This design was run with modified .lib files in place of the original ASAP7 PDK's. Gate delays, capacitances and power were changed (see the excerpt below), so these are not the results of the original ASAP7. The PDK's .lef, .gds and wire RC files are unchanged.

File: config.mk
export PLATFORM = asap7
export DESIGN_NAME = bus_initiator
export DESIGN_NICKNAME = d
export VERILOG_FILES = /design/src/rtl/bus_pkg.sv /design/src/rtl/bus_timeout_counter.sv /design/src/rtl/bus_initiator.sv
export SDC_FILE = /design/constraint.sdc
export NUM_CORES = 1
export LEC_CHECK = 0
export ABC_AREA = 1
export ABC_CLOCK_PERIOD_IN_PS = 280
export BUFFER_PORTS_ARGS = -buffer_cell BUFx2_ASAP7_75t_R
export CORE_MARGIN = 1.2
export CORE_UTILIZATION = 35
export CORNER = TC
export DETAILED_ROUTE_END_ITERATION = 10
export PLACE_DENSITY = 0.6
export SLEW_MARGIN = 20
export SYNTH_ARGS = -nofsm -noshare
export SYNTH_HDL_FRONTEND = slang
export SYNTH_HIERARCHICAL = 1
export SYNTH_MINIMUM_KEEP_SIZE = 0
export SYNTH_SLANG_ARGS = --single-unit
export TC_NLDM_LIB_FILES = /design/modified/asap7sc7p5t_AO_RVT_TT_nldm_211120.lib /design/modified/asap7sc7p5t_INVBUF_RVT_TT_nldm_220122.lib /design/modified/asap7sc7p5t_OA_RVT_TT_nldm_211120.lib /design/modified/asap7sc7p5t_SIMPLE_RVT_TT_nldm_211120.lib /design/modified/asap7sc7p5t_SEQ_RVT_TT_nldm_220123.lib
File: constraint.sdc
# times in ps, capacitances in fF
create_clock -name clk -period 280 [get_ports clk]
set_clock_uncertainty 20 [all_clocks]
set_input_delay 14 -clock clk [delete_from_list [all_inputs] [get_ports clk]]
set_output_delay 14 -clock clk [all_outputs]
set_load 2 [all_outputs]
File: src/rtl/bus_pkg.sv
// Shared types and constants for the peripheral bus initiator.
package bus_pkg;

    typedef enum logic [1:0] {
        IDLE = 2'd0,
        REQ  = 2'd1,
        WAIT = 2'd2,
        RESP = 2'd3
    } bus_init_state_t;

    localparam int          BUS_DEFAULT_TIMEOUT = 16;
    localparam logic [31:0] BUS_ERR_RDATA       = 32'h0;

endpackage

File: src/rtl/bus_timeout_counter.sv
// Saturating cycle counter; expired flags the last permitted cycle of a wait.
module bus_timeout_counter #(
    parameter int TIMEOUT_CYCLES = 16
) (
    input  logic clk,
    input  logic rst,
    input  logic clear,
    input  logic enable,
    output logic expired
);

    localparam int CW = $clog2(TIMEOUT_CYCLES + 1);

    logic [CW-1:0] cnt_q;
    logic [CW-1:0] cnt_d;

    assign expired = (cnt_q == CW'(TIMEOUT_CYCLES - 1));

    // Holds at the expiry value instead of wrapping.
    always_comb begin
        cnt_d = cnt_q;
        if (clear) begin
            cnt_d = '0;
        end else if (enable && !expired) begin
            cnt_d = cnt_q + CW'(1);
        end
    end

    always_ff @(posedge clk or posedge rst) begin
        if (rst) begin
            cnt_q <= '0;
        end else begin
            cnt_q <= cnt_d;
        end
    end

endmodule

File: src/rtl/bus_initiator.sv
// Bus initiator: one command in, one req/gnt/rvalid transaction, one response out.
// Both command and response ports transfer on the cycle where valid && ready.
module bus_initiator
    import bus_pkg::*;
#(
    parameter int TIMEOUT_CYCLES = BUS_DEFAULT_TIMEOUT
) (
    input  logic        clk,
    input  logic        rst,
    input  logic        cmd_valid,
    output logic        cmd_ready,
    input  logic        cmd_we,
    input  logic [31:0] cmd_addr,
    input  logic [31:0] cmd_wdata,
    input  logic [3:0]  cmd_be,
    output logic        rsp_valid,
    input  logic        rsp_ready,
    output logic [31:0] rsp_rdata,
    output logic        rsp_err,
    output logic        req,
    output logic        we,
    output logic [3:0]  be,
    output logic [31:0] addr,
    output logic [31:0] wdata,
    input  logic        gnt,
    input  logic        rvalid,
    input  logic [31:0] rdata
);

    bus_init_state_t state_q, state_d;
    logic            req_q, req_d;
    logic            we_q, we_d;
    logic [3:0]      be_q, be_d;
    logic [31:0]     addr_q, addr_d;
    logic [31:0]     wdata_q, wdata_d;
    logic [31:0]     rdata_q, rdata_d;
    logic            err_q, err_d;
    logic            cnt_clr, cnt_en, cnt_expired;

    bus_timeout_counter #(.TIMEOUT_CYCLES(TIMEOUT_CYCLES)) u_timeout (
        .clk     (clk),
        .rst     (rst),
        .clear   (cnt_clr),
        .enable  (cnt_en),
        .expired (cnt_expired)
    );

    always_comb begin
        state_d = state_q;
        we_d    = we_q;
        be_d    = be_q;
        addr_d  = addr_q;
        wdata_d = wdata_q;
        rdata_d = rdata_q;
        err_d   = err_q;
        cnt_clr = 1'b0;
        cnt_en  = 1'b0;
        case (state_q)
            IDLE: begin
                if (cmd_valid) begin
                    we_d    = cmd_we;
                    be_d    = cmd_be;
                    addr_d  = cmd_addr;
                    wdata_d = cmd_wdata;
                    cnt_clr = 1'b1;
                    state_d = REQ;
                end
            end
            REQ: begin
                // A grant on the final permitted cycle takes priority over expiry.
                if (gnt) begin
                    cnt_clr = 1'b1;
                    state_d = WAIT;
                end else if (cnt_expired) begin
                    rdata_d = BUS_ERR_RDATA;
                    err_d   = 1'b1;
                    state_d = RESP;
                end else begin
                    cnt_en = 1'b1;
                end
            end
            WAIT: begin
                if (rvalid) begin
                    rdata_d = we_q ? 32'h0 : rdata;
                    err_d   = 1'b0;
                    state_d = RESP;
                end else if (cnt_expired) begin
                    rdata_d = BUS_ERR_RDATA;
                    err_d   = 1'b1;
                    state_d = RESP;
                end else begin
                    cnt_en = 1'b1;
                end
            end
            RESP: begin
                if (rsp_ready) begin
                    state_d = IDLE;
                end
            end
            default: state_d = IDLE;
        endcase
        // req is registered from the next state so it has no path from gnt.
        req_d = (state_d == REQ);
    end

    always_ff @(posedge clk or posedge rst) begin
        if (rst) begin
            state_q <= IDLE;
            req_q   <= 1'b0;
            we_q    <= 1'b0;
            be_q    <= 4'h0;
            addr_q  <= 32'h0;
            wdata_q <= 32'h0;
            rdata_q <= 32'h0;
            err_q   <= 1'b0;
        end else begin
            state_q <= state_d;
            req_q   <= req_d;
            we_q    <= we_d;
            be_q    <= be_d;
            addr_q  <= addr_d;
            wdata_q <= wdata_d;
            rdata_q <= rdata_d;
            err_q   <= err_d;
        end
    end

    assign cmd_ready = (state_q == IDLE);
    assign rsp_valid = (state_q == RESP);
    assign rsp_rdata = rdata_q;
    assign rsp_err   = err_q;
    assign req       = req_q;
    assign we        = we_q;
    assign be        = be_q;
    assign addr      = addr_q;
    assign wdata     = wdata_q;

endmodule

File: asap7_excerpts/config.mk
# Some lines of asap7/config.mk
# The design's config.mk overrides what is set with ?=.
export DONT_USE_CELLS          = *x1p*_ASAP7* *xp*_ASAP7*
export DONT_USE_CELLS          += SDF* ICG*
export IO_PLACER_H             ?= M4
export IO_PLACER_V             ?= M5
export PLACE_DENSITY ?= 0.60
export MIN_ROUTING_LAYER       ?= M2
export MIN_CLK_ROUTING_LAYER   ?= M4
export MAX_ROUTING_LAYER       ?= M7
File: asap7_excerpts/tech.lef
# Some lines of asap7/lef/asap7_tech_1x_201209.lef
LAYER M2
  TYPE ROUTING ;
  DIRECTION HORIZONTAL ;
  WIDTH 0.018 ;
  PITCH 0.045 0.036 ;
END M2
LAYER M3
  TYPE ROUTING ;
  DIRECTION VERTICAL ;
  PITCH 0.036 ;
  WIDTH 0.018 ;
END M3
LAYER M4
  TYPE ROUTING ;
  DIRECTION HORIZONTAL ;
  PITCH 0.048 ;
  WIDTH 0.024 ;
END M4
LAYER M5
  TYPE ROUTING ;
  DIRECTION VERTICAL ;
  PITCH 0.048 ;
  WIDTH 0.024 ;
END M5
LAYER M6
  TYPE ROUTING ;
  DIRECTION HORIZONTAL ;
  PITCH 0.064 ;
  WIDTH 0.032 ;
END M6
LAYER M7
  TYPE ROUTING ;
  DIRECTION VERTICAL ;
  PITCH 0.064 ;
  WIDTH 0.032 ;
  TYPE ROUTING ;
  DIRECTION VERTICAL ;
END M7
# Some lines of asap7/lef/asap7sc7p5t_28_R_1x_220121a.lef
SITE asap7sc7p5t
  CLASS CORE ;
  SIZE 0.054 BY 0.270 ;
END asap7sc7p5t
File: asap7_excerpts/setRC.tcl
# Some lines of asap7/setRC.tcl
# kohm/um and fF/um, for estimates until the routed wires are extracted.
set_layer_rc -layer M2 -resistance 4.62311E-02 -capacitance 1.84542E-01
set_layer_rc -layer M3 -resistance 3.63251E-02 -capacitance 1.53955E-01
set_layer_rc -layer M4 -resistance 2.03083E-02 -capacitance 1.89434E-01
set_layer_rc -layer M5 -resistance 1.93005E-02 -capacitance 1.71593E-01
set_layer_rc -layer M6 -resistance 1.18619E-02 -capacitance 1.76146E-01
set_layer_rc -layer M7 -resistance 1.25311E-02 -capacitance 1.47030E-01
set_wire_rc -signal -resistance 3.23151E-02 -capacitance 1.73323E-01
set_wire_rc -clock -resistance 5.13971E-02 -capacitance 1.44549E-01
File: asap7_excerpts/modified/cells.lib
/* modified .lib: these are not the original PDK's values */
/* An excerpt, not the whole library; the values are the modified ones that the flow read. Cells:
   for some kinds of gate, the type with the most instances after synthesis of run 1. It also covers
   part of the worst setup path after synthesis of run 1. Some of that path's arcs have their delay
   table, with only the index points near the path's slews and loads. Where several tables fit an
   arc's edges, the slowest sets its delay; tables that set no delay on this path are left out.
   Further tables are examples, with their first few index points only. All files have the units and
   conditions of the first. Everything else is left out. */
/* /design/modified/asap7sc7p5t_AO_RVT_TT_nldm_211120.lib (modified) */
library (asap7sc7p5t_AO_RVT_TT_nldm_211120) {
  delay_model : table_lookup;
  capacitive_load_unit (1,ff);
  leakage_power_unit : "1pW";
  time_unit : "1ps";
  voltage_unit : "1V";
  input_threshold_pct_fall : 50;
  input_threshold_pct_rise : 50;
  nom_voltage : 0.7;
  output_threshold_pct_fall : 50;
  output_threshold_pct_rise : 50;
  slew_lower_threshold_pct_fall : 10;
  slew_lower_threshold_pct_rise : 10;
  slew_upper_threshold_pct_fall : 90;
  slew_upper_threshold_pct_rise : 90;
  lu_table_template (delay_template_7x7_x1) {
    variable_1 : input_net_transition;
    variable_2 : total_output_net_capacitance;
  }
  cell (AO21x1_ASAP7_75t_R) {
    area : 0.08748;
    leakage_power () {
      value : 116.48;
    }
    pin (Y) {
      direction : output;
      function : "(A1 * A2) + (B)";
      max_capacitance : 46.08;
    }
    pin (A1) {
      direction : input;
      capacitance : 0.728393;
      rise_capacitance : 0.728393;
      fall_capacitance : 0.717197;
    }
    pin (A2) {
      direction : input;
      capacitance : 0.746726;
      rise_capacitance : 0.746726;
      fall_capacitance : 0.746189;
    }
    pin (B) {
      direction : input;
      capacitance : 0.747665;
      rise_capacitance : 0.739508;
      fall_capacitance : 0.747665;
    }
  }
  cell (AOI22x1_ASAP7_75t_R) {
    area : 0.1458;
    pin (Y) {
      direction : output;
      function : "(!A1 * !B1) + (!A1 * !B2) + (!A2 * !B1) + (!A2 * !B2)";
      max_capacitance : 46.08;
      timing () {
        related_pin : "A2";
        timing_sense : negative_unate;
        timing_type : combinational;
        when : "(A1 * !B1 * B2)";
        cell_rise (delay_template_7x7_x1) {
          index_1 ("5, 10, 20, 40");
          index_2 ("0.72, 1.44, 2.88");
          values ( \
            "11.5113, 14.468, 20.2422", \
            "12.9725, 15.9605, 21.7209", \
            "16.1114, 19.0874, 24.9076", \
            "20.7776, 24.751, 31.5535" \
          );
        }
      }
    }
    pin (A1) {
      direction : input;
      capacitance : 1.40334;
      rise_capacitance : 1.40334;
      fall_capacitance : 1.38033;
    }
    pin (A2) {
      direction : input;
      capacitance : 1.57917;
      rise_capacitance : 1.57909;
      fall_capacitance : 1.57917;
    }
    pin (B1) {
      direction : input;
      capacitance : 1.28047;
      rise_capacitance : 1.28047;
      fall_capacitance : 1.27923;
    }
    pin (B2) {
      direction : input;
      capacitance : 1.46897;
      rise_capacitance : 1.45062;
      fall_capacitance : 1.46897;
    }
  }
}
/* /design/modified/asap7sc7p5t_INVBUF_RVT_TT_nldm_220122.lib (modified) */
library (asap7sc7p5t_INVBUF_RVT_TT_nldm_211120) {
  lu_table_template (delay_template_7x7_x1) {
    variable_1 : input_net_transition;
    variable_2 : total_output_net_capacitance;
  }
  power_lut_template (power_template_7x7_x1) {
    variable_1 : input_transition_time;
    variable_2 : total_output_net_capacitance;
  }
  cell (BUFx2_ASAP7_75t_R) {
    area : 0.0729;
    pin (Y) {
      direction : output;
      function : "A";
      max_capacitance : 92.16;
      timing () {
        related_pin : "A";
        timing_sense : positive_unate;
        timing_type : combinational;
        cell_rise (delay_template_7x7_x1) {
          index_1 ("5, 10");
          index_2 ("2.88, 5.76, 11.52");
          values ( \
            "15.7809, 20.437, 29.3508", \
            "17.1119, 21.8533, 30.7141" \
          );
        }
      }
    }
    pin (A) {
      direction : input;
      capacitance : 0.646478;
      rise_capacitance : 0.646478;
      fall_capacitance : 0.646418;
    }
  }
  cell (BUFx3_ASAP7_75t_R) {
    area : 0.08748;
    leakage_power () {
      value : 206.682;
    }
    pin (Y) {
      direction : output;
      function : "A";
      max_capacitance : 92.16;
    }
    pin (A) {
      direction : input;
      capacitance : 0.761804;
      rise_capacitance : 0.761804;
      fall_capacitance : 0.761775;
    }
  }
  cell (INVx1_ASAP7_75t_R) {
    area : 0.04374;
    leakage_power () {
      value : 85.4352;
    }
    pin (Y) {
      direction : output;
      function : "!A";
      max_capacitance : 46.08;
      timing () {
        related_pin : "A";
        timing_sense : negative_unate;
        timing_type : combinational;
        cell_rise (delay_template_7x7_x1) {
          index_1 ("10, 20");
          index_2 ("1.44, 2.88, 5.76");
          values ( \
            "6.85338, 10.2146, 16.9554", \
            "9.00847, 12.4871, 19.1499" \
          );
        }
      }
      internal_power () {
        related_pin : "A";
        rise_power (power_template_7x7_x1) {
          index_1 ("5, 10");
          index_2 ("0.72, 1.44");
          values ( \
            "0.148323, 0.152204", \
            "0.141809, 0.14547" \
          );
        }
      }
    }
    pin (A) {
      direction : input;
      capacitance : 0.936091;
      rise_capacitance : 0.936091;
      fall_capacitance : 0.935667;
    }
  }
}
/* /design/modified/asap7sc7p5t_OA_RVT_TT_nldm_211120.lib (modified) */
library (asap7sc7p5t_OA_RVT_TT_nldm_211120) {
  lu_table_template (delay_template_7x7_x1) {
    variable_1 : input_net_transition;
    variable_2 : total_output_net_capacitance;
  }
  cell (OAI21x1_ASAP7_75t_R) {
    area : 0.11664;
    leakage_power () {
      value : 168.102;
    }
    pin (Y) {
      direction : output;
      function : "(!A1 * !A2) + (!B)";
      max_capacitance : 46.08;
      timing () {
        related_pin : "A1";
        timing_sense : negative_unate;
        timing_type : combinational;
        cell_rise (delay_template_7x7_x1) {
          index_1 ("5, 10, 20");
          index_2 ("0.72, 1.44");
          values ( \
            "10.4349, 13.3132", \
            "11.9671, 14.8743", \
            "15.1452, 18.2032" \
          );
        }
      }
    }
    pin (A1) {
      direction : input;
      capacitance : 1.36825;
      rise_capacitance : 1.36825;
      fall_capacitance : 1.34937;
    }
    pin (A2) {
      direction : input;
      capacitance : 1.17157;
      rise_capacitance : 1.17157;
      fall_capacitance : 1.17148;
    }
    pin (B) {
      direction : input;
      capacitance : 1.53835;
      rise_capacitance : 1.53572;
      fall_capacitance : 1.53835;
    }
  }
}
/* /design/modified/asap7sc7p5t_SIMPLE_RVT_TT_nldm_211120.lib (modified) */
library (asap7sc7p5t_SIMPLE_RVT_TT_nldm_211120) {
  lu_table_template (delay_template_7x7_x1) {
    variable_1 : input_net_transition;
    variable_2 : total_output_net_capacitance;
  }
  power_lut_template (power_template_7x7_x1) {
    variable_1 : input_transition_time;
    variable_2 : total_output_net_capacitance;
  }
  cell (AND2x2_ASAP7_75t_R) {
    area : 0.08748;
    leakage_power () {
      value : 287.589;
    }
    pin (Y) {
      direction : output;
      function : "(A * B)";
      max_capacitance : 92.16;
      timing () {
        related_pin : "B";
        timing_sense : positive_unate;
        timing_type : combinational;
        cell_fall (delay_template_7x7_x1) {
          index_1 ("20, 40, 80");
          index_2 ("1.44, 2.88, 5.76");
          values ( \
            "19.2543, 21.6965, 25.8911", \
            "24.3578, 26.8847, 31.0664", \
            "31.546, 34.238, 38.6611" \
          );
        }
      }
    }
    pin (A) {
      direction : input;
      capacitance : 0.517159;
      rise_capacitance : 0.517159;
      fall_capacitance : 0.50301;
    }
    pin (B) {
      direction : input;
      capacitance : 0.563165;
      rise_capacitance : 0.562847;
      fall_capacitance : 0.563165;
    }
  }
  cell (NOR2x1_ASAP7_75t_R) {
    area : 0.08748;
    leakage_power () {
      value : 131.3;
    }
    pin (Y) {
      direction : output;
      function : "(!A * !B)";
      max_capacitance : 46.08;
      internal_power () {
        related_pin : "B";
        rise_power (power_template_7x7_x1) {
          index_1 ("5, 10");
          index_2 ("0.72, 1.44");
          values ( \
            "0.2258, 0.230225", \
            "0.218641, 0.225451" \
          );
        }
      }
    }
    pin (A) {
      direction : input;
      capacitance : 1.15156;
      rise_capacitance : 1.1083;
      fall_capacitance : 1.15156;
    }
    pin (B) {
      direction : input;
      capacitance : 1.16976;
      rise_capacitance : 1.16976;
      fall_capacitance : 1.16692;
    }
  }
  cell (NOR2x2_ASAP7_75t_R) {
    area : 0.1458;
    pin (Y) {
      direction : output;
      function : "(!A * !B)";
      max_capacitance : 92.16;
      timing () {
        related_pin : "A";
        timing_sense : negative_unate;
        timing_type : combinational;
        cell_fall (delay_template_7x7_x1) {
          index_1 ("10, 20");
          index_2 ("5.76, 11.52");
          values ( \
            "12.2297, 18.7858", \
            "14.6731, 21.1943" \
          );
        }
      }
    }
    pin (A) {
      direction : input;
      capacitance : 2.22041;
      rise_capacitance : 2.14204;
      fall_capacitance : 2.22041;
    }
    pin (B) {
      direction : input;
      capacitance : 2.35845;
      rise_capacitance : 2.35845;
      fall_capacitance : 2.35005;
    }
  }
  cell (TIEHIx1_ASAP7_75t_R) {
    area : 0.04374;
    leakage_power () {
      value : 1.30648;
    }
    pin (H) {
      direction : output;
      function : "1";
    }
  }
}
/* /design/modified/asap7sc7p5t_SEQ_RVT_TT_nldm_220123.lib (modified) */
library (asap7sc7p5t_SEQ_RVT_TT_nldm_220123) {
  lu_table_template (delay_template_7x7) {
    variable_1 : input_net_transition;
    variable_2 : total_output_net_capacitance;
  }
  power_lut_template (passive_power_template_7x1) {
    variable_1 : input_transition_time;
  }
  cell (DFFASRHQNx1_ASAP7_75t_R) {
    area : 0.37908;
    leakage_power () {
      value : 461.688;
    }
    pin (QN) {
      direction : output;
      function : "IQN";
      max_capacitance : 46.08;
      timing () {
        related_pin : "CLK";
        timing_sense : non_unate;
        timing_type : rising_edge;
        cell_fall (delay_template_7x7) {
          index_1 ("5, 10");
          index_2 ("5.76, 11.52, 23.04");
          values ( \
            "62.9033, 79.7628, 110.009", \
            "64.2521, 81.1153, 111.358" \
          );
        }
      }
    }
    pin (CLK) {
      direction : input;
      capacitance : 0.509189;
      rise_capacitance : 0.509189;
      fall_capacitance : 0.507206;
      internal_power () {
        when : "(!D * !RESETN * !SETN * !QN)";
        rise_power (passive_power_template_7x1) {
          index_1 ("5, 10");
          values ( \
            "0.253663, 0.250903" \
          );
        }
      }
    }
    pin (D) {
      direction : input;
      capacitance : 0.617847;
      rise_capacitance : 0.617847;
      fall_capacitance : 0.614631;
    }
    pin (RESETN) {
      direction : input;
      capacitance : 0.813769;
      rise_capacitance : 0.813769;
      fall_capacitance : 0.811056;
    }
    pin (SETN) {
      direction : input;
      capacitance : 1.1874;
      rise_capacitance : 1.18496;
      fall_capacitance : 1.1874;
    }
    ff (IQN,IQNN) {
      clear : "!SETN";
      clocked_on : "CLK";
      next_state : "!D";
      preset : "!RESETN";
    }
  }
}
Results with the modified .lib:
# After elaboration in Yosys (flattened, before gate mapping)
# Index checks and enable logic that the tools add are counted.
dict set report classes {
  n_addsub 1
  n_eq_ne 6
  muxes 24
  reduce_logical 7
}
# operator count
set op_table {}
lappend op_table {{$mux 32} 4}
lappend op_table {{$pmux 32 s2} 1}
lappend op_table {{$mux 2} 5}
lappend op_table {{$mux 5} 2}
lappend op_table {{$mux 1} 8}
lappend op_table {{$pmux 2 s4} 1}
lappend op_table {{$pmux 1 s2} 3}
lappend op_table {{$add 5x1->5 const B} 1}
lappend op_table {{$eq 5x4->1 const B} 1}
lappend op_table {{$eq 2x1->1 const B} 2}
lappend op_table {{$eq 2x2->1 const B} 2}
lappend op_table {{$reduce_and 2->1} 2}
lappend op_table {{$reduce_bool 2->1} 2}
lappend op_table {{$logic_not 2->1} 1}
lappend op_table {{$ne 2x2->1 const B} 1}
lappend op_table {{$logic_and 1x1->1} 1}
lappend op_table {{$logic_not 1->1} 1}
dict set report totals {
  ff_bits 110
}

# Depth between registers and ports, before layout
# Gate-level depths: netlist of run 1.
dict set report depth {
  word_depth 7
  depth_mapped 13
}

# Hierarchy
# The synthesis of run 1 kept the hierarchy.
# mod instances cells_per_inst area_each_um2
set modules_own_cells {}
lappend modules_own_cells {bus_initiator 1 710 87.028}
lappend modules_own_cells {bus_timeout_counter 1 45 5.759}

# Worst setup path after synthesis of run 1
# OpenSTA, ideal clock, no wires.
dict set report synth_timing {
  path_type {reg-to-reg}
  from {register u_timeout.cnt_q[1]}
  to {register u_timeout.cnt_q[0]}
  arrival_ps 238.1
  t_required_ps 243.7
  setup_slack_ps 5.6
  path_stages_with_launch 12
  synth_period_minus_slack_ps 274.4
  path_cell_list {DFFASRHQNx1 > NOR2x2 > AND3x1 > BUFx6f > BUFx2 > NOR2x1 > AOI22x1 > INVx1 > INVx1 > NOR2x2 > AND2x2 > NOR3x1}
}
dict set report synth_between {
  elab_chain_cells 6
}
# item line
set synth_rtl {}
lappend synth_rtl {{start, declared} bus_timeout_counter.sv:14} ;# logic [CW-1:0] cnt_q;
lappend synth_rtl {{start signal, assigned} bus_timeout_counter.sv:33} ;# cnt_q <= cnt_d;
lappend synth_rtl {{$eq 5x4->1 *} bus_timeout_counter.sv:17} ;# assign expired = (cnt_q == CW'(TIMEOUT_CYCLES - 1));
lappend synth_rtl {{net cnt_expired} bus_initiator.sv:38} ;# logic cnt_clr, cnt_en, cnt_expired;
lappend synth_rtl {{$mux 1 *} {bus_initiator.sv:74, bus_initiator.sv:87}}
lappend synth_rtl {{$mux 1 (on tied branches)} {bus_initiator.sv:83, bus_initiator.sv:71}}
lappend synth_rtl {{$pmux 1 s2 *} bus_initiator.sv:58} ;# case (state_q)
lappend synth_rtl {{net cnt_en} bus_initiator.sv:38}
lappend synth_rtl {{$logic_and 1x1->1 *} bus_timeout_counter.sv:24} ;# end else if (enable && !expired) begin
lappend synth_rtl {{$reduce_bool 2->1 (no source line) *} n/a}
# The timed path passes the listed nets; every way through them passes the cells marked *.
# A chain may end at the register's enable or synchronous reset.

# Worst setup path in the final report of run 1
dict set report layout_timing {
  from {register state_q[1]}
  to {register addr_q[27] (netlist: addr[27])}
}
dict set report layout_between {
  elab_chain_cells 2
}
# item line
set layout_rtl {}
lappend layout_rtl {{start, declared} bus_initiator.sv:30} ;# bus_init_state_t state_q, state_d;
lappend layout_rtl {{start signal, assigned} bus_initiator.sv:117} ;# state_q <= state_d;
lappend layout_rtl {{$logic_not 2->1} bus_initiator.sv:58}
lappend layout_rtl {{$reduce_and 2->1 (no source line)} n/a}
lappend layout_rtl {{end signal, assigned} bus_initiator.sv:121} ;# addr_q <= addr_d;
lappend layout_rtl {{end, declared} bus_initiator.sv:34} ;# logic [31:0] addr_q, addr_d;
# Every way passes these cells.

# Cells and area after synthesis of run 1, for the excerpt's cell types
# cell count area_um2
set synth_cell_usage {}
lappend synth_cell_usage {NOR2x1 219 19.158}
lappend synth_cell_usage {INVx1 185 8.092}
lappend synth_cell_usage {DFFASRHQNx1 110 41.699}
lappend synth_cell_usage {AO21x1 70 6.124}
lappend synth_cell_usage {AND2x2 36 3.149}
lappend synth_cell_usage {OAI21x1 33 3.849}
lappend synth_cell_usage {BUFx3 19 1.662}
lappend synth_cell_usage {BUFx2 14 1.021}
lappend synth_cell_usage {NOR2x2 5 0.729}
lappend synth_cell_usage {TIEHIx1 2 0.087}
lappend synth_cell_usage {AOI22x1 1 0.146}
lappend synth_cell_usage {{types not in the excerpt (9)} 61 7.071}
lappend synth_cell_usage {{all cells} 755 92.787}

# Slew, load and delay along the worst setup path after synthesis of run 1
# OpenSTA, ideal clock, no wires.
dict set report synth_path_start {
  path_type {reg-to-reg}
  launch_clock_arrival_ps 0.0
}
# cell arc edges input_slew_ps output_load_fF arc_delay_ps out_arrival_ps
set synth_path_arcs {}
lappend synth_path_arcs {DFFASRHQNx1 {CLK -> QN} {rise -> fall} 0.0 5.85 61.8 61.8}
lappend synth_path_arcs {NOR2x2 {B -> Y} {fall -> rise} 44.5 3.67 16.1 77.9}
lappend synth_path_arcs {AND3x1 {A -> Y} {rise -> rise} 20.1 1.45 23.6 101.5}
lappend synth_path_arcs {BUFx6f {A -> Y} {rise -> rise} 15.1 4.42 14.9 116.4}
lappend synth_path_arcs {BUFx2 {A -> Y} {rise -> rise} 8.4 7.79 24.5 141.0}
lappend synth_path_arcs {NOR2x1 {B -> Y} {rise -> fall} 29.0 2.75 15.3 156.3}
lappend synth_path_arcs {AOI22x1 {A2 -> Y} {fall -> rise} 17.3 0.94 16.2 172.4}
lappend synth_path_arcs {INVx1 {A -> Y} {rise -> fall} 21.1 2.12 9.5 181.9}
lappend synth_path_arcs {INVx1 {A -> Y} {fall -> rise} 11.0 3.50 11.9 193.8}
lappend synth_path_arcs {NOR2x2 {A -> Y} {rise -> fall} 19.5 8.27 17.4 211.2}
lappend synth_path_arcs {AND2x2 {B -> Y} {fall -> fall} 23.7 1.51 20.3 231.5}
lappend synth_path_arcs {NOR3x1 {A -> Y} {fall -> rise} 8.1 0.62 6.6 238.1}
dict set report synth_path_end {
  arrival_ps 238.1
  t_required_ps 243.7
  setup_slack_ps 5.6
}

Results with the modified .lib:
==> flow_summary.json, run 1 <==
{
  "wire_per_inst_um": 1.582,
  "slew_headroom": 0.6802,
  "setup_viol": 0,
  "vdd_drop_max_v": 0.006686,
  "yosys.area_share.adder": 0,
  "synth_comb_area_leader": "simple AND/OR/NAND/NOR gates",
  "clock-root-buffer": "BUFx4",
  "switching_share": 0.4913,
  "hold_viol": 0,
  "yosysTopAreaCell": "DFFASRHQNx1",
  "synth-xor-area-share": 0,
  "status": "completed",
  "synth_cell_types": 20,
  "total_leakage_power_nw": 133.6,
  "max_cap_viol_count": 0,
  "cp_top_family": "buffers and inverters",
  "gp_congestion": 0.5362,
  "yosys_most_used_dff": "DFFASRHQNx1",
  "cp-end-kind": "flip-flop",
  "final.fill_count": 1317,
  "async_flop_share": 1.000,
  "synth.avg_cell_area_um2": 0.1229,
  "yosysMostFrequentCell": "NOR2x1",
  "drive_gt1_frac": 0.4580,
  "fmax_ghz": 3.775,
  "grt_pass1_vias": 7476,
  "p_int_mw": 1.548,
  "tns_ps": 0,
  "ys_warn_count": 33,
  "routed_wl_um": 2445,
  "cts_tree": "built",
  "clock_latency_ps": 54,
  "wl_m3_um": 1107,
  "n_antenna_cell": 0,
  "htree_levels": 3,
  "cts_resized": 0,
  "grt_pass1_wl_um": 3636,
  "worstPathCellList": "AND3x1 -> BUFx6f -> BUFx3 -> NOR2x1 -> AO21x1 -> BUFx2",
  "synth_top_cell_area_share": 0.4494,
  "stdcell_count": 1546,
  "post-dp-hpwl_um": 1532,
  "cp-start-kind": "flip-flop",
  "power.density_mw_per_mm2": 21320,
  "p_switching_mw": 1.495,
  "hp-class": "input port to flip-flop",
  "worst_slack_ps": 15.07,
  "start_util": 0.3595,
  "max_stage_delay_ps": 76,
  "dp.cells": 1169,
  "grt_start_max_net_pins": 46,
  "mappedNetlistArea_um2": 92.79,
  "fp.dieArea_um2": 349.0,
  "critPathKind": "flip-flop to flip-flop",
  "clk_pin_slew_worst_paths_ps": 29,
  "io_buffers": 211,
  "die_height_um": 18.68,
  "synthSimpleGateAreaFrac": 0.2986,
  "num_io_pins": 212,
  "antenna_left": 0,
  "finalCritPeriodShare": 0.9462,
  "nNetsFinal": 1530,
  "worst_slew_pin_slew_ps": 102.3,
  "drc": 0,
  "slew_violations": 0,
  "grt_overflow": 0,
  "fin_crit_ps": 264.9,
  "p_seq_frac": 0.316,
  "cts.sinks": 110,
  "area_delta_synth_final_pct": 53.87,
  "synth_common_cells": "NOR2x1, INVx1, DFFASRHQNx1, AO21x1, AND2x2",
  "pwr-share-clk": 0.095,
  "syn_inst": 755,
  "synth_compound_gate_area_share": 0.1122,
  "drt-m2-wl_um": 916,
  "required_ps": 313,
  "pre_cts_slack_ps": 25.41,
  "drtPass1Iterations": 4,
  "rsz0062_at_grt": "no",
  "vias_per_cell": 5.402,
  "ys_seq_elements": 110,
  "multi_input_area_um2": 38.11,
  "p_comb_frac": 0.588,
  "fp.dieW_um": 18.68,
  "core_um2": 258.1,
  "drtIter0Drc": 112,
  "synth_area_leaders": "DFFASRHQNx1, NOR2x1, INVx1",
  "clock_path_buffers": 2,
  "arrival_ps": 298,
  "ys_seq_area_frac": 0.4494,
  "path_buf_inv": 3,
  "seq_area_um2": 41.70,
  "grt_usage": 0.07961,
  "critical-path-slowest-cell": "DFFASRHQNx1",
  "crit_fanout": 20,
  "vias": 8351,
  "row_count": 59,
  "numCtsBuffers": 9,
  "dr_wl_m4_um": 334
}
==> path summary, 6_finish.rpt <==
path                               startpoint                 end  slack, ps  depth (start not counted)
min reg2reg                u_timeout/cnt_q[4]  u_timeout/cnt_q[4]         30                          1
min in group asynchronous                 rst  u_timeout/cnt_q[4]          3                          7
max                                state_q[1]            addr[27]         15                          6
max reg2reg                        state_q[1]            addr[27]         15                          6
max in group asynchronous                 rst            wdata[0]        147                          7
min                                 rdata[28]       rsp_rdata[28]          2                          7
==> per-layer routing <==
layer,GRT usage,part of all wire,up-vias
M7,0,0,-
M6,0,0,0
M5,0.02143,0.035,0
M4,0.04176,0.14,87
M3,0.1479,0.45,521
M2,0.1822,0.37,4330
M1,-,-,3413
==> power by group through the flow <==
stage | Clock, mW | Combinational (mW) | Sequential [mW]
after floorplan | 0 | 1.30 | 0.942
after global placement | 0 | 1.56 | 0.970
after detailed placement | 0 | 1.57 | 0.967
after CTS | 0.296 | 1.76 | 0.958
after global routing | 0.307 | 1.90 | 0.978
final | 0.290 | 1.79 | 0.962
==> layout by cell type (no fill, tap or decap), drive strengths merged <==
cell type	n
NOR2	224
AND2	36
OAI21	33
DFFASRHQN	110
TIEHI	110
AO21	70
AND3	35
AOI22	1
AOI211	1
INV	192
AOI21	1
CKINVDC	2
BUF	603
NOR3	10
==> area by class of cell <==
type	count	area share
Clock inverter	5	0.006536
Sequential cell	110	0.2921
Multi-Input combinational cell	411	0.2670
Tap cell	118	0.02410
Inverter	189	0.05852
Timing Repair Buffer	592	0.3072
Tie cell	110	0.03370
Clock buffer	11	0.01093
==> cells by family (layout without fill, tap and decap cells) <==
family	count (synthesis)	count (layout)
compound gates	106	106
flops	110	110
other cells	2	110
buf+inv	232	797
simple gates	305	305
==> through the flow <==
step / hold slack (ps) / area, um^2 / util / total power, mW
final: 1.844 / 142.8 / 0.5532 / 3.043
after global routing: 0.9299 / 142.8 / 0.5532 / 3.183
after CTS: -25.63 / 133.8 / 0.5185 / 3.012
after detailed placement: 2.780 / 114.0 / 0.4416 / 2.534
after global placement: 2.694 / 114.0 / 0.4416 / 2.528
after floorplan: -15.55 / 97.51 / - / 2.240
==> flip-flops by register name (all words and copies together), names as in the netlist <==
register,flops
rsp_rdata,32
req,1
rsp_err,1
we,1
u_timeout/cnt_q,5
addr,32
wdata,32
be,4
state_q,2
==> worst reg2reg max path: cells and delay by family (launching register included) <==
family / cells / stage delay, ps
AOI/OAI and AO/OA: 1 / 26
buffers and inverters: 3 / 83
DFF: 1 / 76
and+or+nand+nor: 2 / 59
==> what timing repair did <==
item | 4_1_cts | 5_1_grt
hold buffers | 238 | 123
setup buffers | 0 | 0
setup endpoints to repair | 0 | 0
hold endpoints to repair | 150 | 95
No activity file was read; power rests on OpenSTA's default activity.
==> run 2, diff against run 1 <==
- CTS_BUF_LIST: unset -> BUFx16f_ASAP7_75t_R
Results with the modified .lib:
==> flow_summary.json, run 2 (same netlist as run 1, synthesis figures left out) <==
{
  "vdd_drop_max_v": 0.006810,
  "drt-m2-wl_um": 874,
  "pre_cts_slack_ps": 25.41,
  "drtIter0Drc": 81,
  "place_area_um2": 114.0,
  "cts_tree": "built",
  "row_count": 59,
  "finalHoldWorstSlack_ps": 1.515,
  "antenna_left": 0,
  "cp-start-kind": "flip-flop",
  "total_leakage_power_nw": 128.1,
  "switching_share": 0.4794,
  "cp_top_family": "buffers and inverters",
  "most-common-layout-cells": "BUFx2, NOR2x1, INVx1, DFFASRHQNx1, TIEHIx1",
  "nNetsFinal": 1408,
  "worstPathCellList": "AND3x1 -> BUFx6f -> BUFx3 -> AO21x1 -> BUFx2",
  "p_int_mw": 1.617,
  "min_path_cells": 6,
  "arrival_ps": 264,
  "utilization": 0.5254,
  "fp.dieArea_um2": 349.0,
  "drive_gt1_frac": 0.4074,
  "worst_slack_ps": 20.56,
  "drc": 0,
  "clock_path_buffers": 2,
  "p_switching_mw": 1.490,
  "p_comb_frac": 0.554,
  "r2r_slack_ps": 21,
  "area_delta_synth_final_pct": 46.12,
  "critical-path-slowest-cell": "DFFASRHQNx1",
  "worst_slew_pin_slew_ps": 98.54,
  "dp.cells": 1169,
  "max_cap_viol_count": 0,
  "post-dp-hpwl_um": 1532,
  "cts.sinks": 110,
  "status": "completed",
  "vias_per_cell": 5.349,
  "io_buffers": 211,
  "start_util": 0.3595,
  "slew_violations": 0,
  "clock-root-buffer": "BUFx16f",
  "gp_congestion": 0.5362,
  "die_height_um": 18.68,
  "tns_ps": 0,
  "timing.rr.end": "addr[16]",
  "critPathKind": "flip-flop to flip-flop",
  "wl_m3_um": 958,
  "worstHoldEndpoint": "state_q[0]",
  "htree_levels": 3,
  "setup_viol": 0,
  "fmax_ghz": 3.854,
  "fp.dieW_um": 18.68,
  "power.density_mw_per_mm2": 22920,
  "grt_start_max_net_pins": 46,
  "min_from": "gnt",
  "rr_worst_depth": 5,
  "grt_pass1_wl_um": 3609,
  "crit_fanout": 20,
  "core_um2": 258.1,
  "path_depth": 5,
  "n_antenna_cell": 0,
  "fin_crit_ps": 259.4,
  "stdcell_count": 1424,
  "grt_pass1_vias": 7399,
  "path_buf_inv": 3,
  "pwr-share-clk": 0.135,
  "slew_headroom": 0.6921,
  "vias": 7617,
  "layout_commonest_cell": "BUFx2",
  "required_ps": 285,
  "num_io_pins": 212,
  "final.fill_count": 1369,
  "r2r-start": "state_q[1]",
  "routed_wl_um": 2231,
  "dr_wl_m4_um": 313,
  "p_seq_frac": 0.311,
  "cts_setup_buffers": 0,
  "hold_viol": 0,
  "grt_overflow": 0,
  "hp-class": "input port to flip-flop",
  "total_power_mw": 3.107,
  "max_stage_delay_ps": 72,
  "wire_per_inst_um": 1.567,
  "grt_usage": 0.07913,
  "cp-end-kind": "flip-flop",
  "finalCritPeriodShare": 0.9266,
  "numCtsBuffers": 9,
  "drtPass1Iterations": 4,
  "clk_pin_slew_worst_paths_ps": 12,
  "clock_latency_ps": 39,
  "rsz0062_at_grt": "no",
  "design_area_um2": 135.6
}
==> run 2: final cells by class <==
class | count | area, um^2 | share of cell area
Sequential cell | 110 | 41.70 | 0.3076
Multi-Input combinational cell | 411 | 38.11 | 0.2811
Timing Repair Buffer | 470 | 34.96 | 0.2579
Inverter | 189 | 8.354 | 0.06162
Tie cell | 110 | 4.811 | 0.03549
Tap cell | 118 | 3.441 | 0.02538
Clock buffer | 10 | 3.208 | 0.02366
Clock inverter | 6 | 0.9914 | 0.007313
==> run 2: metal layers <==
metal / GRT usage / vias to the layer above / part of all wire
M1: - / 3170 / -
M6: 0 / 0 / 0
M4: 0.04277 / 88 / 0.14
M2: 0.1833 / 3940 / 0.39
M5: 0.02236 / 0 / 0.038
M7: 0 / - / 0
M3: 0.1435 / 419 / 0.43
==> run 2: timing repair <==
action	in CTS	in global routing
endpoints found under the hold margin	136	2
gates resized for setup	0	0
hold buffers	237	2
==> run 2: power by group through the flow <==
stage / clock network, mW / registers (mW) / logic [mW]
finish: 0.420 / 0.965 / 1.72
global route: 0.440 / 0.982 / 1.83
CTS: 0.427 / 0.965 / 1.73
detailed placement: 0 / 0.967 / 1.57
global placement: 0 / 0.970 / 1.56
floorplan: 0 / 0.942 / 1.30
==> run 2: worst max path at each step <==
stage / slack, ps / from / end
floorplan: 6 / u_timeout/cnt_q[1] / u_timeout/cnt_q[0]
global placement: 28 / u_timeout/cnt_q[0] / u_timeout/cnt_q[0]
detailed placement: 25 / u_timeout/cnt_q[0] / u_timeout/cnt_q[0]
CTS: 26 / u_timeout/cnt_q[0] / u_timeout/cnt_q[0]
global route: 12 / state_q[1] / addr[16]
finish: 21 / state_q[1] / addr[16]
==> run 2: worst min-delay path, stage by stage <==
cell and delay (ps):
BUFx2 15, NOR3x1 14, NOR3x1 8, NOR2x1 7
NOR2x1 8, INVx1 5
==> run 3, diff against run 2 <==
- REMOVE_ABC_BUFFERS: unset -> 1
Results with the modified .lib:
==> flow_summary.json, run 3 (same netlist as run 1, synthesis figures left out) <==
{
  "status": "completed",
  "area_delta_synth_final_pct": 46.10,
  "fp.dieW_um": 18.68,
  "cp_top_family": "flip-flops",
  "p_switching_mw": 1.492,
  "nNetsFinal": 1413,
  "setup_viol": 0,
  "die_height_um": 18.68,
  "gp_congestion": 0.5246,
  "max_cap_viol_count": 0,
  "grt.busiest_layer": "M2",
  "cp-start-kind": "flip-flop",
  "wire_per_inst_um": 1.593,
  "slew_violations": 0,
  "numCtsBuffers": 9,
  "clk_pin_slew_worst_paths_ps": 12,
  "cts_setup_buffers": 0,
  "clock-root-buffer": "BUFx16f",
  "cts_tree": "built",
  "antenna_left": 0,
  "grt_pass1_vias": 7517,
  "grt_start_max_net_pins": 42,
  "clock_latency_ps": 39,
  "hp-class": "input port to flip-flop",
  "crit_fanout": 41,
  "cp-end-kind": "flip-flop",
  "slew_headroom": 0.6072,
  "arrival_ps": 272,
  "power.density_mw_per_mm2": 23000,
  "dp.cells": 1169,
  "htree_levels": 3,
  "layout_commonest_cell": "BUFx2",
  "grt_usage": 0.08006,
  "p_seq_frac": 0.311,
  "io_buffers": 211,
  "stdcell_count": 1429,
  "drc": 0,
  "pwr-share-clk": 0.131,
  "clock_path_buffers": 2,
  "p_comb_frac": 0.557,
  "worstPathCellList": "AND3x1 -> BUFx3 -> BUFx6f -> AO21x1 -> BUFx2",
  "final.fill_count": 1400,
  "n_antenna_cell": 0,
  "vias_per_cell": 5.416,
  "most-common-layout-cells": "BUFx2, NOR2x1, INVx1, DFFASRHQNx1, TIEHIx1",
  "use_m4": 0.03827,
  "fin_crit_ps": 266.3,
  "critical-path-slowest-cell": "DFFASRHQNx1",
  "cts_resized": 0,
  "finalHoldWorstSlack_ps": 1.339,
  "vdd_drop_max_v": 0.007887,
  "finalCritPeriodShare": 0.9512,
  "total_leakage_power_nw": 128.3,
  "critPathKind": "flip-flop to flip-flop",
  "fp.dieArea_um2": 349.0,
  "routed_wl_um": 2276,
  "vias": 7740,
  "num_io_pins": 212,
  "fmax_ghz": 3.755,
  "worst_slew_pin_slew_ps": 125.7,
  "row_count": 59,
  "post-dp-hpwl_um": 1580,
  "path_buf_inv": 3,
  "grt_pass1_wl_um": 3664,
  "grt_overflow": 0,
  "use_m2": 0.1821,
  "hold_viol": 0,
  "switching_share": 0.4786,
  "p_int_mw": 1.626,
  "required_ps": 286,
  "drive_gt1_frac": 0.4088,
  "total_power_mw": 3.118,
  "drtPass1Iterations": 3,
  "cts.sinks": 110,
  "core_um2": 258.1,
  "max_stage_delay_ps": 71,
  "drtIter0Drc": 94,
  "start_util": 0.3595,
  "rsz0062_at_grt": "no",
  "m3_usage": 0.1535
}
==> run 3: layout make-up <==
cell class	instances	area, um^2	share of cell area
timing repair buffer	475	35.44	0.2615
tie	110	4.811	0.03549
sequential	110	41.70	0.3076
clock inverter	6	0.4957	0.003657
clock buffer	10	3.208	0.02366
inverter	189	8.354	0.06163
multi-input combinational	411	38.11	0.2811
tap	118	3.441	0.02538
==> run 3: repair_timing <==
item | CTS | global route
hold buffers | 238 | 6
endpoints found under the hold margin | 143 | 6
setup endpoints to repair | 0 | 0
==> run 3: power by group through the flow <==
stage          clock (mW)  combinational (mW)  sequential, mW
5_1_grt             0.429                1.84           0.987
3_5_place_dp            0                1.56           0.973
2_1_floorplan           0                1.22           0.964
6_report            0.410                1.74           0.971
3_3_place_gp            0                1.55           0.975
4_1_cts             0.415                1.74           0.970
==> run 3: metal layers <==
metal / routed length (um) / vias to the layer above
M7: 0 / -
M6: 0 / 0
M5: 85 / 0
M4: 279 / 87
M3: 1033 / 461
M2: 877 / 4013
M1: - / 3179
==> run 3: metrics by stage <==
stage | setup slack, ps | utilization | setup TNS [ps] | cell area (um^2)
floorplan | -432.8 | - | -29120 | 92.96
global placement | 31.44 | 0.4420 | 0 | 114.1
detailed placement | 28.71 | 0.4420 | 0 | 114.1
CTS | 26.68 | 0.5236 | 0 | 135.1
global route | 13.09 | 0.5253 | 0 | 135.6
finish | 13.67 | 0.5253 | 0 | 135.6
==> run 3: path summary, 6_finish.rpt <==
path | from | endpoint | slack, ps | cells after the start
setup / recovery | state_q[1] | wdata[5] | 14 | 5
hold / removal | rvalid | rsp_rdata[15] | 1 | 4
setup reg to reg | state_q[1] | wdata[5] | 14 | 5
hold reg to reg | u_timeout/cnt_q[4] | u_timeout/cnt_q[4] | 31 | 1
max in group asynchronous | rst | wdata[8] | 137 | 6
min in group asynchronous | rst | u_timeout/cnt_q[0] | 9 | 6
==> run 3: tightest hold or removal path, delay by kind of cell <==
family | cells | cell delay (ps)
and+or+nand+nor | 2 | 25
buffers and inverters | 1 | 20
AOI/OAI and AO/OA | 1 | 9
